$ cat src/rtl/puf_challenge_verifier.sv
// puf_challenge_verifier: issues a PUF challenge, times the oscillator window, captures and grades the response
// Ports:
//   clk, rst_n (async, active-high)      clock and reset
//   start, challenge, expected           request, challenge to issue, enrolled response
//   puf_resp                             raw PUF response (asynchronous to clk)
//   puf_sel, puf_ena, puf_clr            PUF challenge mux, oscillator enable, counter clear
//   busy, done                           operation in flight, one-cycle completion pulse
//   pass, err, hd, resp                  held result: HD within limit, unstable response, distance, captured value
module puf_challenge_verifier #(
  parameter int WINDOW = 64,
  parameter int SETTLE = 4,
  parameter int HD_MAX = 2
) (
  input  logic       clk,
  input  logic       rst_n,
  input  logic       start,
  input  logic [4:0] challenge,
  input  logic [7:0] expected,
  input  logic [7:0] puf_resp,
  output logic [4:0] puf_sel,
  output logic       puf_ena,
  output logic       puf_clr,
  output logic       busy,
  output logic       done,
  output logic       pass,
  output logic       err,
  output logic [3:0] hd,
  output logic [7:0] resp
);
  typedef enum logic [2:0] {S_IDLE, S_CLEAR, S_RUN, S_SETTLE, S_CAPTURE, S_DONE} state_t;
  localparam logic [15:0] WIN_M1 = 16'(WINDOW - 1);
  localparam logic [15:0] SET_M1 = 16'(SETTLE - 1);
  localparam logic [3:0]  HD_LIM = 4'(HD_MAX);
  state_t state, nxt;
  logic [15:0] cnt;
  logic [1:0]  retry;
  logic [7:0]  exp_q, s1, s2, s3;
  logic [3:0]  hd_now;
  assign hd_now = 4'($countones(s2 ^ exp_q));
  always_ff @(posedge clk or posedge rst_n)
    if (rst_n) state <= S_IDLE;
    else state <= nxt;
  always_comb begin
    nxt = state;
    puf_clr = 1'b0;
    puf_ena = 1'b0;
    busy = 1'b1;
    done = 1'b0;
    case (state)
      S_IDLE: begin
        busy = 1'b0;
        nxt = start ? S_CLEAR : S_IDLE;
      end
      S_CLEAR: begin
        puf_clr = 1'b1;
        nxt = (cnt == 16'd0) ? S_RUN : S_CLEAR;
      end
      S_RUN: begin
        puf_ena = 1'b1;
        nxt = (cnt == 16'd0) ? S_SETTLE : S_RUN;
      end
      S_SETTLE: nxt = (cnt == 16'd0) ? S_CAPTURE : S_SETTLE;
      S_CAPTURE: nxt = (s2 == s3 || retry == 2'd3) ? S_DONE : S_CAPTURE;
      S_DONE: begin
        busy = 1'b0;
        done = 1'b1;
        nxt = S_IDLE;
      end
      default: nxt = S_IDLE;
    endcase
  end
  always_ff @(posedge clk or posedge rst_n)
    if (rst_n) begin
      {s1, s2, s3} <= '0;
      cnt <= '0;
      retry <= '0;
      exp_q <= '0;
      puf_sel <= '0;
      pass <= 1'b0;
      err <= 1'b0;
      hd <= '0;
      resp <= '0;
    end else begin
      s1 <= puf_resp;
      s2 <= s1;
      s3 <= s2;
      // each timed phase reloads the shared down-counter on entry and leaves when it hits zero
      if (nxt != state) cnt <= (nxt == S_CLEAR) ? 16'd1 : (nxt == S_RUN) ? WIN_M1 : SET_M1;
      else if (cnt != 16'd0) cnt <= cnt - 16'd1;
      if (state == S_IDLE && start) begin
        puf_sel <= challenge;
        exp_q <= expected;
        retry <= '0;
        pass <= 1'b0;
        err <= 1'b0;
        hd <= '0;
        resp <= '0;
      end
      // s2 equal to s3 means the synchronized response held for two samples
      if (state == S_CAPTURE) begin
        if (s2 == s3) begin
          resp <= s2;
          hd <= hd_now;
          pass <= hd_now <= HD_LIM;
        end else if (retry == 2'd3) begin
          err <= 1'b1;
          pass <= 1'b0;
          resp <= s2;
          hd <= hd_now;
        end else retry <= retry + 2'd1;
      end
    end
endmodule

$ cat config.mk
export PLATFORM = asap7
export DESIGN_NAME = puf_challenge_verifier
export DESIGN_NICKNAME = d
export VERILOG_FILES = /design/src/rtl/puf_challenge_verifier.sv
export SDC_FILE = /design/constraint.sdc
export NUM_CORES = 1
export LEC_CHECK = 0
export BUFFER_PORTS_ARGS = -buffer_cell BUFx2_ASAP7_75t_R
export CAP_MARGIN = 20
export CORE_UTILIZATION = 55
export CORNER = BC
export DETAILED_ROUTE_END_ITERATION = 6
export PLACE_DENSITY = 0.78
export SLEW_MARGIN = 25
export SYNTH_ARGS = -nofsm -noshare
export SYNTH_HDL_FRONTEND = slang
export SYNTH_SLANG_ARGS = --single-unit
$ cat constraint.sdc
# times in ps, capacitances in fF
create_clock -name clk -period 730 [get_ports clk]
set_clock_uncertainty 20 [all_clocks]
set_input_delay 36.5 -clock clk [delete_from_list [all_inputs] [get_ports clk]]
set_output_delay 36.5 -clock clk [all_outputs]
set_load 3 [all_outputs]
==> results of run 1 <==
metrics by stage:
| step | instances | power (W) | utilization | worst slack [ps] |
|---|---|---|---|---|
| 2_1_floorplan | 394 | 0.000439 | - | 382 |
| 3_3_place_gp | 500 | 0.000461 | 0.647 | 375 |
| 3_5_place_dp | 500 | 0.000465 | 0.647 | 368 |
| 4_1_cts | 566 | 0.000567 | 0.706 | 364 |
| 5_1_grt | 572 | 0.000591 | 0.717 | 350 |
| 6_report | 572 | 0.000568 | 0.717 | 366 |
worst register-to-register path, stage delays in order (launching register included):
cell and delay (ps):
DFFASRHQNx1 52, XOR2x2 32, FAx1 39, INVx1 13, FAx1 43, INVx1 14
FAx1 66, NOR2x1 20, XNOR2x2 24, AND3x1 18, AO21x1 12
path summary, 6_finish.rpt:
path | endpoint
hold reg to reg | s2[2]$_DFF_PP0_
hold / removal | s1[1]$_DFF_PP0_
setup reg to reg | hd[1]$_DFF_PP0_
max in group asynchronous | state[0]$_DFF_PP0_
setup / recovery | hd[1]$_DFF_PP0_
min in group asynchronous | exp_q[7]$_DFFE_PP0P_
synthesized netlist by cell type (all sizes together):
library cell	instances	area share
OAI21	2	0.0046
AOI21	4	0.0093
TIEHI	1	0.00087
AND3	23	0.040
OR5	1	0.0023
NOR2	22	0.038
AOI221	1	0.0040
NAND2	15	0.026
AO31	1	0.0046
OR3	7	0.012
OAI22	1	0.0029
INV	52	0.045
FA	4	0.016
AND5	1	0.0023
XNOR2	13	0.041
AO21	23	0.040
AND4	9	0.019
AO22	2	0.0052
OR2	7	0.012
DFFASRHQN	72	0.54
BUF	10	0.016
AND2	16	0.028
OA21	20	0.040
NAND3	1	0.0032
OA211	1	0.0023
XOR2	12	0.038
AO221	1	0.0029
OR4	1	0.0020
metal layers:
layer / share of wire / track usage / vias to the layer above
M5: 0.034 / 0.0308 / 0
M1: - / - / 1300
M4: 0.093 / 0.0241 / 31
M7: 0 / 0 / -
M6: 0 / 0 / 0
M3: 0.49 / 0.162 / 180
M2: 0.38 / 0.190 / 1862
area by class of cell:
| cell class | instances | area, µm² |
|---|---|---|
| Tap cell | 70 | 2.04 |
| Fill cell | 470 | 25.4 |
| Timing Repair Buffer | 102 | 7.93 |
| Sequential cell | 72 | 27.3 |
| Inverter | 52 | 2.29 |
| Multi-Input combinational cell | 188 | 20.0 |
| Clock buffer | 15 | 1.56 |
| Clock inverter | 1 | 0.0875 |
| Tie cell | 72 | 3.15 |
state kept, by name, indices dropped and copies added, names as in the netlist:
register,count
state,3
pass,1
err,1
puf_sel,5
s2,8
retry,2
cnt,16
resp,8
s1,8
s3,8
exp_q,8
hd,4
logic make-up after synthesis:
| family | Yosys count | share of synthesized area |
|---|---|---|
| buffers and inverters | 62 | 0.0610 |
| flip-flops | 72 | 0.541 |
| AND/OR/NAND/NOR | 103 | 0.184 |
| adder cells (fa/ha/maj) | 4 | 0.0162 |
| XOR/XNOR | 25 | 0.0795 |
| AO/OA/AOI/OAI | 56 | 0.117 |
| other | 1 | 0.000867 |
where the power goes:
part	switching, W	total, W	internal [W]
clock network	0.0000499	0.0000982	0.0000483
logic	0.000141	0.000295	0.000155
registers	0.0000252	0.000174	0.000149
==> flow_summary.toml, run 1 <==
[floorplanning]
die_w_um = 11.6
die_area_um2 = 134
ioPinCount = 47
initial_core_util = 0.562
die_h_um = 11.6
rows = 35
core_area_um2 = 89.8

[global_routing]
grt_pass1_vias = 3223
gr-total-overflow = 0
grt_max_degree = 73
grt_usage = 0.0824
grt_pass1_wl_um = 1450

[setup_path]
cp_data_required_time_ps = 743
critPathTopFamily = "adder cells"
rrSetupSlack_ps = 366
crit_buf_inv = 2
r2r_start = "s2[1]$_DFF_PP0_"
cpMostUsedCell = "FAx1"
worstRegToRegCells = 10
arrival_ps = 378
critical_path_class = "reg2reg"
cp_cell_sequence = "XOR2x2 > FAx1 > INVx1 > FAx1 > INVx1 > FAx1 > NOR2x1 > XNOR2x2 > AND3x1 > AO21x1"
cp.depth = 10
start_kind = "register"
crit_start = "s2[1]$_DFF_PP0_"
crit_fanout = 4
end_kind = "register"
crit_slowest_cell = "FAx1"
critPathMaxStageDelay_ps = 66

[sta]
fin_tns_setup_ps = 0
setup_violations = 0
slew_viol_final = 0
fin_crit_ps = 364
max_freq_mhz = 2740
period_share = 0.499
rsz0062_at_grt = "false"
worst_pin_slew_ps = 157
maxSlewHeadroom = 0.509
whs_ps = 2.67
hold_viol_final = 0

[route]
viasPerCell = 5.90
first_pass_iters = 4
m3_wirelength_um = 424
drt_iter0_drc = 62
wl_um = 858
routedLengthm2_um = 325
remaining_drc_errors = 0
ant_nets = 0
route.vias.total = 3373
routed-wl-m4_um = 80
routedWlPerCell_um = 1.50

[finish]
layout_commonest_cell = "BUFx2"
final_layout_size_suffix_gt1_frac = 0.382
areaGrowthSynthToFinish_pct = 27.6
post-route-cell-area_um2 = 64.4
diodes = 0
final_cell_mix = "BUFx2, DFFASRHQNx1, TIEHIx1"
finalNetCount = 525

[clock_network]
cts_buffer_depth = 2
clock_latency_ps = 46
cts_root_buf = "BUFx2"
cts_setup_buffers = 0
htree_levels = 3
clock_sinks = 72
ctsHoldBuffers = 50
path_clk_slew_ps = 25
cts_tree = "done"
cts_resized = 0
cts_buffers = 9

[power]
p_per_area_nw_per_um2 = 8820
p_leak_nw = 31.9
vdd_drop_max_v = 0.00303

[synthesis]
synth_cells = 323
yosysSeqAreaShare = 0.541
synth_seq_cells = 72
synth.distinct_cells = 31
syn-cell-area_um2 = 50.4
avgSynthCellArea_um2 = 0.156
synth_warnings = 1

[min_path]
holdPathStages = 4
min-delay-start = "puf_resp[1]"
hold_class = "in2reg"

[placed_design]
postPlaceCellArea_um2 = 58.1
gp_congestion = 0.556
hpwl_um = 582
io_buffers = 46

[run]
maxCapViolations = 0

[run_status]
outcome = "finished clean"
(Power assumes the default switching activity.)
==> run 2: changes to the inputs <==
==> constraint.sdc (replaced) <==
# times in ps, capacitances in fF
create_clock -name clk -period 360 [get_ports clk]
set_clock_uncertainty 20 [all_clocks]
set_input_delay 18 -clock clk [delete_from_list [all_inputs] [get_ports clk]]
set_output_delay 18 -clock clk [all_outputs]
set_load 3 [all_outputs]
==> run 2 against run 1 <==
Against the previous run:
- the run now ends with setup timing unresolved
- non-clock buffer count grew 52
- hold slack gained 4.7 ps
- combinational power grew 140%
- power grew 130%
- sequential share of layout area shrank 2.6 points
- core utilization grew 4.6 points
- register-to-register slack lost 370 ps
- global-route usage grew 0.58 points
- critical path depth grew 1
==> flow_summary.toml, run 2 (synthesis results as in run 1) <==
[setup_path]
arrival_ps = 373
cpMostUsedCell = "FAx1"
cp_cell_sequence = "XOR2x2 > FAx1 > INVx1 > FAx1 > INVx1 > FAx1 > FAx1 > INVx1 > OR5x1 > AND3x1 > AOI21x1"
end_kind = "register"
crit_slowest_cell = "DFFASRHQNx1"
critical_path_class = "reg2reg"
critPathMaxStageDelay_ps = 49
start_kind = "register"
cp_data_required_time_ps = 372
crit_fanout = 3

[route]
routedLengthm2_um = 332
first_pass_iters = 3
ant_nets = 0
m3_wirelength_um = 485
routed-wl-m4_um = 83
remaining_drc_errors = 0
drt_iter0_drc = 76
route.vias.total = 3570
wl_um = 926
viasPerCell = 5.72
routedWlPerCell_um = 1.48

[finish]
finalNetCount = 577
post-route-cell-area_um2 = 68.5
diodes = 0
fillers = 414
layout_commonest_cell = "BUFx2"
final_layout_size_suffix_gt1_frac = 0.440
final_cell_mix = "BUFx2, DFFASRHQNx1, TIEHIx1"
final_cells = 624
final_util = 0.763
largest_reg_flops = 16
areaGrowthSynthToFinish_pct = 35.9
regMostFlops = "cnt"

[floorplanning]
rows = 35
die_w_um = 11.6
die_area_um2 = 134
ioPinCount = 47
core_area_um2 = 89.8
die_h_um = 11.6
initial_core_util = 0.562

[clock_network]
clock_latency_ps = 46
cts_resized = 0
htree_levels = 3
clock_sinks = 72
cts_buffer_depth = 2
path_clk_slew_ps = 27
cts_tree = "done"
cts_root_buf = "BUFx2"
cts_buffers = 9

[sta]
slew_viol_final = 0
worst_pin_slew_ps = 142
maxSlewHeadroom = 0.555
max_freq_mhz = 2770
period_share = 1.00
rsz0062_at_grt = "true"
hold_viol_final = 0
fin_crit_ps = 361
setup_slack_ps = -0.776
setup_violations = 1

[power]
intPower_w = 0.000818
power_frac_comb = 0.544
p_sw_frac = 0.363
p_per_area_nw_per_um2 = 18700
vdd_drop_max_v = 0.00812
power_w = 0.00128
seq_power_share = 0.276
switchingPower_w = 0.000466
clkPwrFrac = 0.179
p_leak_nw = 34.8

[placed_design]
hpwl_um = 595
dp_cells = 505
postPlaceCellArea_um2 = 58.6
io_buffers = 46
gp_congestion = 0.543
pre_cts_slack_ps = -2.21

[run_status]
violations = "setup timing"
outcome = "complete, but fails checks"

[global_routing]
grt_pass1_vias = 3477
grt_usage = 0.0882
grt_pass1_wl_um = 1560
gr-total-overflow = 0
grt_max_degree = 73

[min_path]
hold_class = "in2reg"

[run]
maxCapViolations = 0
-- run 2: changes by cell type in the layout (fill, tap and decap cells not counted) --
cell	delta
BUFx2	+44
INVx4	-1
BUFx8	-2
BUFx12	+3
BUFx3	+8
-- run 2: layout make-up --
cell class              count  area (µm²)  share of cell area
tie cells                  72        3.15              0.0459
well taps                  70        2.04              0.0298
inverters                  52        2.29              0.0334
multi-input cells         188        20.0               0.292
flip-flops and latches     72        27.3               0.398
clock buffers              16        1.91              0.0279
repair buffers            154        11.8               0.173
-- run 2: timing repair --
| item | 4_1_cts | 5_1_grt |
|---|---|---|
| pin swaps | 4 | 2 |
| hold buffers | 92 | 6 |
| setup buffers | 2 | 1 |
| gates cloned | 0 | 0 |
| endpoints found under the hold margin | 23 | 40 |
| endpoints found under the setup margin | 3 | 5 |
-- run 2: power by group through the flow --
stage                     registers, W  logic (W)  clock network [W]
after global placement        0.000361   0.000578                  0
after floorplan               0.000350   0.000539                  0
after detailed placement      0.000362   0.000589                  0
after global routing          0.000359   0.000727           0.000240
final                         0.000355   0.000699           0.000230
after CTS                     0.000355   0.000668           0.000230
-- run 2: metrics by stage --
| step | hold WS (ps) | setup TNS, ps |
|---|---|---|
| 6_report | 7.40 | -0.776 |
| 5_1_grt | 4.62 | -43.3 |
| 4_1_cts | 0.130 | 0 |
| 3_5_place_dp | -0.887 | -2.21 |
| 3_3_place_gp | -0.977 | 0 |
| 2_1_floorplan | -12.0 | 0 |
-- run 2: layer usage --
metal	vias up	GRT usage	share of wire
M7	-	0	0
M6	0	0	0
M5	0	0.0274	0.026
M4	27	0.0250	0.090
M3	191	0.178	0.52
M2	1949	0.204	0.36
M1	1403	-	-
-- run 2: path summary, 6_finish.rpt --
kind	startpoint	endpoint	slack (ps)	cells after the start
setup reg to reg	s2[1]$_DFF_PP0_	hd[3]$_DFF_PP0_	-0.8	11
hold reg to reg	s1[1]$_DFF_PP0_	s2[1]$_DFF_PP0_	11	1
hold / removal	puf_resp[0]	s1[0]$_DFF_PP0_	7	6
setup / recovery	s2[1]$_DFF_PP0_	hd[3]$_DFF_PP0_	-0.8	11
min in group asynchronous	rst_n	s2[6]$_DFF_PP0_	14	7
max in group asynchronous	rst_n	resp[5]$_DFF_PP0_	260	8
-- run 2: critical path, delay by kind of cell (launching register included) --
family	cells	cell delay, ps
AND/OR/NAND/NOR	2	54
AO/OA/AOI/OAI	1	9
adder cells (fa/ha/maj)	4	147
XOR/XNOR	1	26
flip-flops	1	49
buffers and inverters	3	42
==> run 3: changes to the inputs <==
--- a/config.mk
+++ b/config.mk
@@ -5,12 +5,13 @@
 export SDC_FILE = /design/constraint.sdc
 export NUM_CORES = 1
 export LEC_CHECK = 0
+export ABC_AREA = 1
 export BUFFER_PORTS_ARGS = -buffer_cell BUFx2_ASAP7_75t_R
 export CAP_MARGIN = 20
 export CORE_UTILIZATION = 55
 export CORNER = BC
 export DETAILED_ROUTE_END_ITERATION = 6
-export PLACE_DENSITY = 0.78
+export PLACE_DENSITY = 0.77
 export SLEW_MARGIN = 25
 export SYNTH_ARGS = -nofsm -noshare
 export SYNTH_HDL_FRONTEND = slang
==> run 3 against run 2 <==
Against the previous run:
- the run still ends with setup timing unresolved
- critical path depth grew 2
- worst setup slack lost 4.8 ps
- clock-buffer cell count shrank 7
- first-iteration DRC count grew 21%
- global-route usage grew 0.30 points
- clock power shrank 20%
- final cell count grew 4.2%
- synthesized area grew 4.9%
- die area grew 4.1%
- core utilization shrank 0.41 points
- hold slack lost 4.4 ps
==> flow_summary.toml, run 3 <==
[finish]
layout_commonest_cell = "BUFx2"
layout.area.seq_um2 = 27.3
fillers = 429
final_layout_size_suffix_gt1_frac = 0.412
final_util = 0.759
final_cell_mix = "BUFx2, DFFASRHQNx1, TIEHIx1"
diodes = 0
multi_input_area_um2 = 22.3
areaGrowthSynthToFinish_pct = 36.3
finalNetCount = 601
largest_reg_flops = 16
regMostFlops = "cnt"

[setup_path]
cp_data_required_time_ps = 375
end_kind = "register"
crit_fanout = 2
arrival_ps = 380
start_kind = "register"
critical_path_class = "reg2reg"

[synthesis]
synth-main-ff-cell = "DFFASRHQNx1"
synth_cells = 333
synth_common_cells = "DFFASRHQNx1, INVx1, NOR2x1"
avgSynthCellArea_um2 = 0.159
synth_most_common_cell = "DFFASRHQNx1"
synth_seq_cells = 72
synth.distinct_cells = 31
yosys.area.top_type = "DFFASRHQNx1"
synth_top_area_frac = 0.516
synth_warnings = 1
yosysSeqAreaShare = 0.516
synth_area_leaders = "DFFASRHQNx1, XOR2x2, NOR2x1, INVx1, XNOR2x2"
syn-cell-area_um2 = 52.9
async_flop_share = 1.00

[global_routing]
gr-total-overflow = 0
grt_max_degree = 73
grt_pass1_vias = 3627
grt_usage = 0.0912
grt_pass1_wl_um = 1630

[placed_design]
gp_congestion = 0.550
pre_cts_slack_ps = -4.50
io_buffers = 46
hpwl_um = 645

[power]
p_leak_nw = 38.7
vdd_drop_max_v = 0.00303
p_per_area_nw_per_um2 = 6870

[route]
routedWlPerCell_um = 1.58
remaining_drc_errors = 0
first_pass_iters = 4
viasPerCell = 5.82
route.vias.total = 3784
wl_um = 1030
drt_iter0_drc = 92
ant_nets = 0

[min_path]
hold_class = "in2reg"

[clock_network]
cts_resized = 0
cts_buffer_depth = 2
path_clk_slew_ps = 35
cts_buffers = 9
clock_sinks = 72
htree_levels = 3
cts_tree = "done"
cts_root_buf = "BUFx2"
clock_latency_ps = 50

[sta]
worst_pin_slew_ps = 77.4
setup_slack_ps = -5.62
rsz0062_at_grt = "true"
fin_crit_ps = 366
slew_viol_final = 0
fin_tns_setup_ps = -5.62
period_share = 1.02
hold_viol_final = 0
setup_violations = 1
maxSlewHeadroom = 0.758
max_freq_mhz = 2740

[floorplanning]
rows = 36
die_area_um2 = 139
die_h_um = 11.8
ioPinCount = 47
initial_core_util = 0.557
die_w_um = 11.8
core_area_um2 = 95.0

[run_status]
outcome = "complete, but fails checks"
violations = "setup timing"

[run]
maxCapViolations = 0
## run 3: cell types whose count changed after synthesis, moves of 7 or more
cell / before / now
OA21x2: 20 / 5
OR3x1: 7 / 0
NOR2x1: 22 / 36
AND2x2: 16 / 3
AO32x1: 0 / 12
AND4x1: 8 / 0
XOR2x2: 12 / 20
## run 3: final timing paths
| kind | from | endpoint | slack, ps | depth (start not counted) |
|---|---|---|---|---|
| setup reg to reg | exp_q[1]$_DFFE_PP0P_ | hd[2]$_DFF_PP0_ | -6 | 13 |
| hold / removal | puf_resp[3] | s1[3]$_DFF_PP0_ | 3 | 6 |
| max in group asynchronous | rst_n | retry[1]$_DFF_PP0_ | 282 | 7 |
| hold reg to reg | s1[4]$_DFF_PP0_ | s2[4]$_DFF_PP0_ | 12 | 1 |
| setup / recovery | exp_q[1]$_DFFE_PP0P_ | hd[2]$_DFF_PP0_ | -6 | 13 |
| min in group asynchronous | rst_n | s1[0]$_DFF_PP0_ | 11 | 7 |
## run 3: metal layers
metal,global-route usage,vias to the layer above,part of all wire,wire length (µm)
M7,0,-,0,0
M3,0.201,245,0.55,562
M6,0,0,0,0
M5,0.0292,0,0.036,37
M1,-,1448,-,-
M2,0.194,2051,0.32,327
M4,0.0215,40,0.099,102
## run 3: cell type report
type | count | area share
clock buffers | 9 | 0.00910
well taps | 72 | 0.0291
flip-flops and latches | 72 | 0.378
tie cells | 72 | 0.0437
inverters | 60 | 0.0376
multi-input cells | 193 | 0.309
clock inverters | 7 | 0.0160
repair buffers | 165 | 0.177
## run 3: per-stage QoR
stage	hold slack [ps]	cell area (µm²)	std cells	total power, W
after detailed placement	-0.893	61.8	525	0.000290
after floorplan	-12.0	56.0	404	0.000272
after global routing	-0.129	72.1	650	0.000510
after CTS	1.60	70.8	640	0.000488
after global placement	-0.953	61.8	525	0.000288
final	3.03	72.1	650	0.000495
## run 3: worst max-delay path, cell delays in order (launching register included)
cell and delay, ps:
DFFASRHQNx1 51, XOR2x2 26, FAx1 40, INVx1 13, FAx1 42, INVx1 12
FAx1 24, FAx1 45, INVx1 17, NOR2x1 11, INVx2 9, NOR3x1 12
AOI21x1 11, AO22x1 17
## run 3: kinds of logic (layout without fill, tap and decap cells)
| group | count (synthesis) | in the layout | synth area share |
|---|---|---|---|
| fa+ha+maj | 4 | 4 | 0.0154 |
| flops | 72 | 72 | 0.516 |
| simple gates | 103 | 103 | 0.201 |
| xor+xnor | 32 | 32 | 0.0970 |
| compound gates | 54 | 54 | 0.108 |
| other cells | 1 | 72 | 0.000827 |
| buf+inv | 67 | 241 | 0.0623 |
## run 3: repair_timing
item                                    4_1_cts  5_1_grt
pin swaps                                     2        3
endpoints found under the setup margin        2        3
setup buffers                                 4        3
endpoints found under the hold margin        23       72
hold buffers                                 95        5
## run 3: where the power goes
group / total [W] / leakage [nW] / switching [W] / internal (W)
registers: 0.000213 / 8.04 / 0.00000459 / 0.000208
clock network: 0.000183 / 0.976 / 0.000132 / 0.0000517
logic: 0.0000988 / 29.7 / 0.0000458 / 0.0000529
total: 0.000495 / 38.7 / 0.000182 / 0.000313
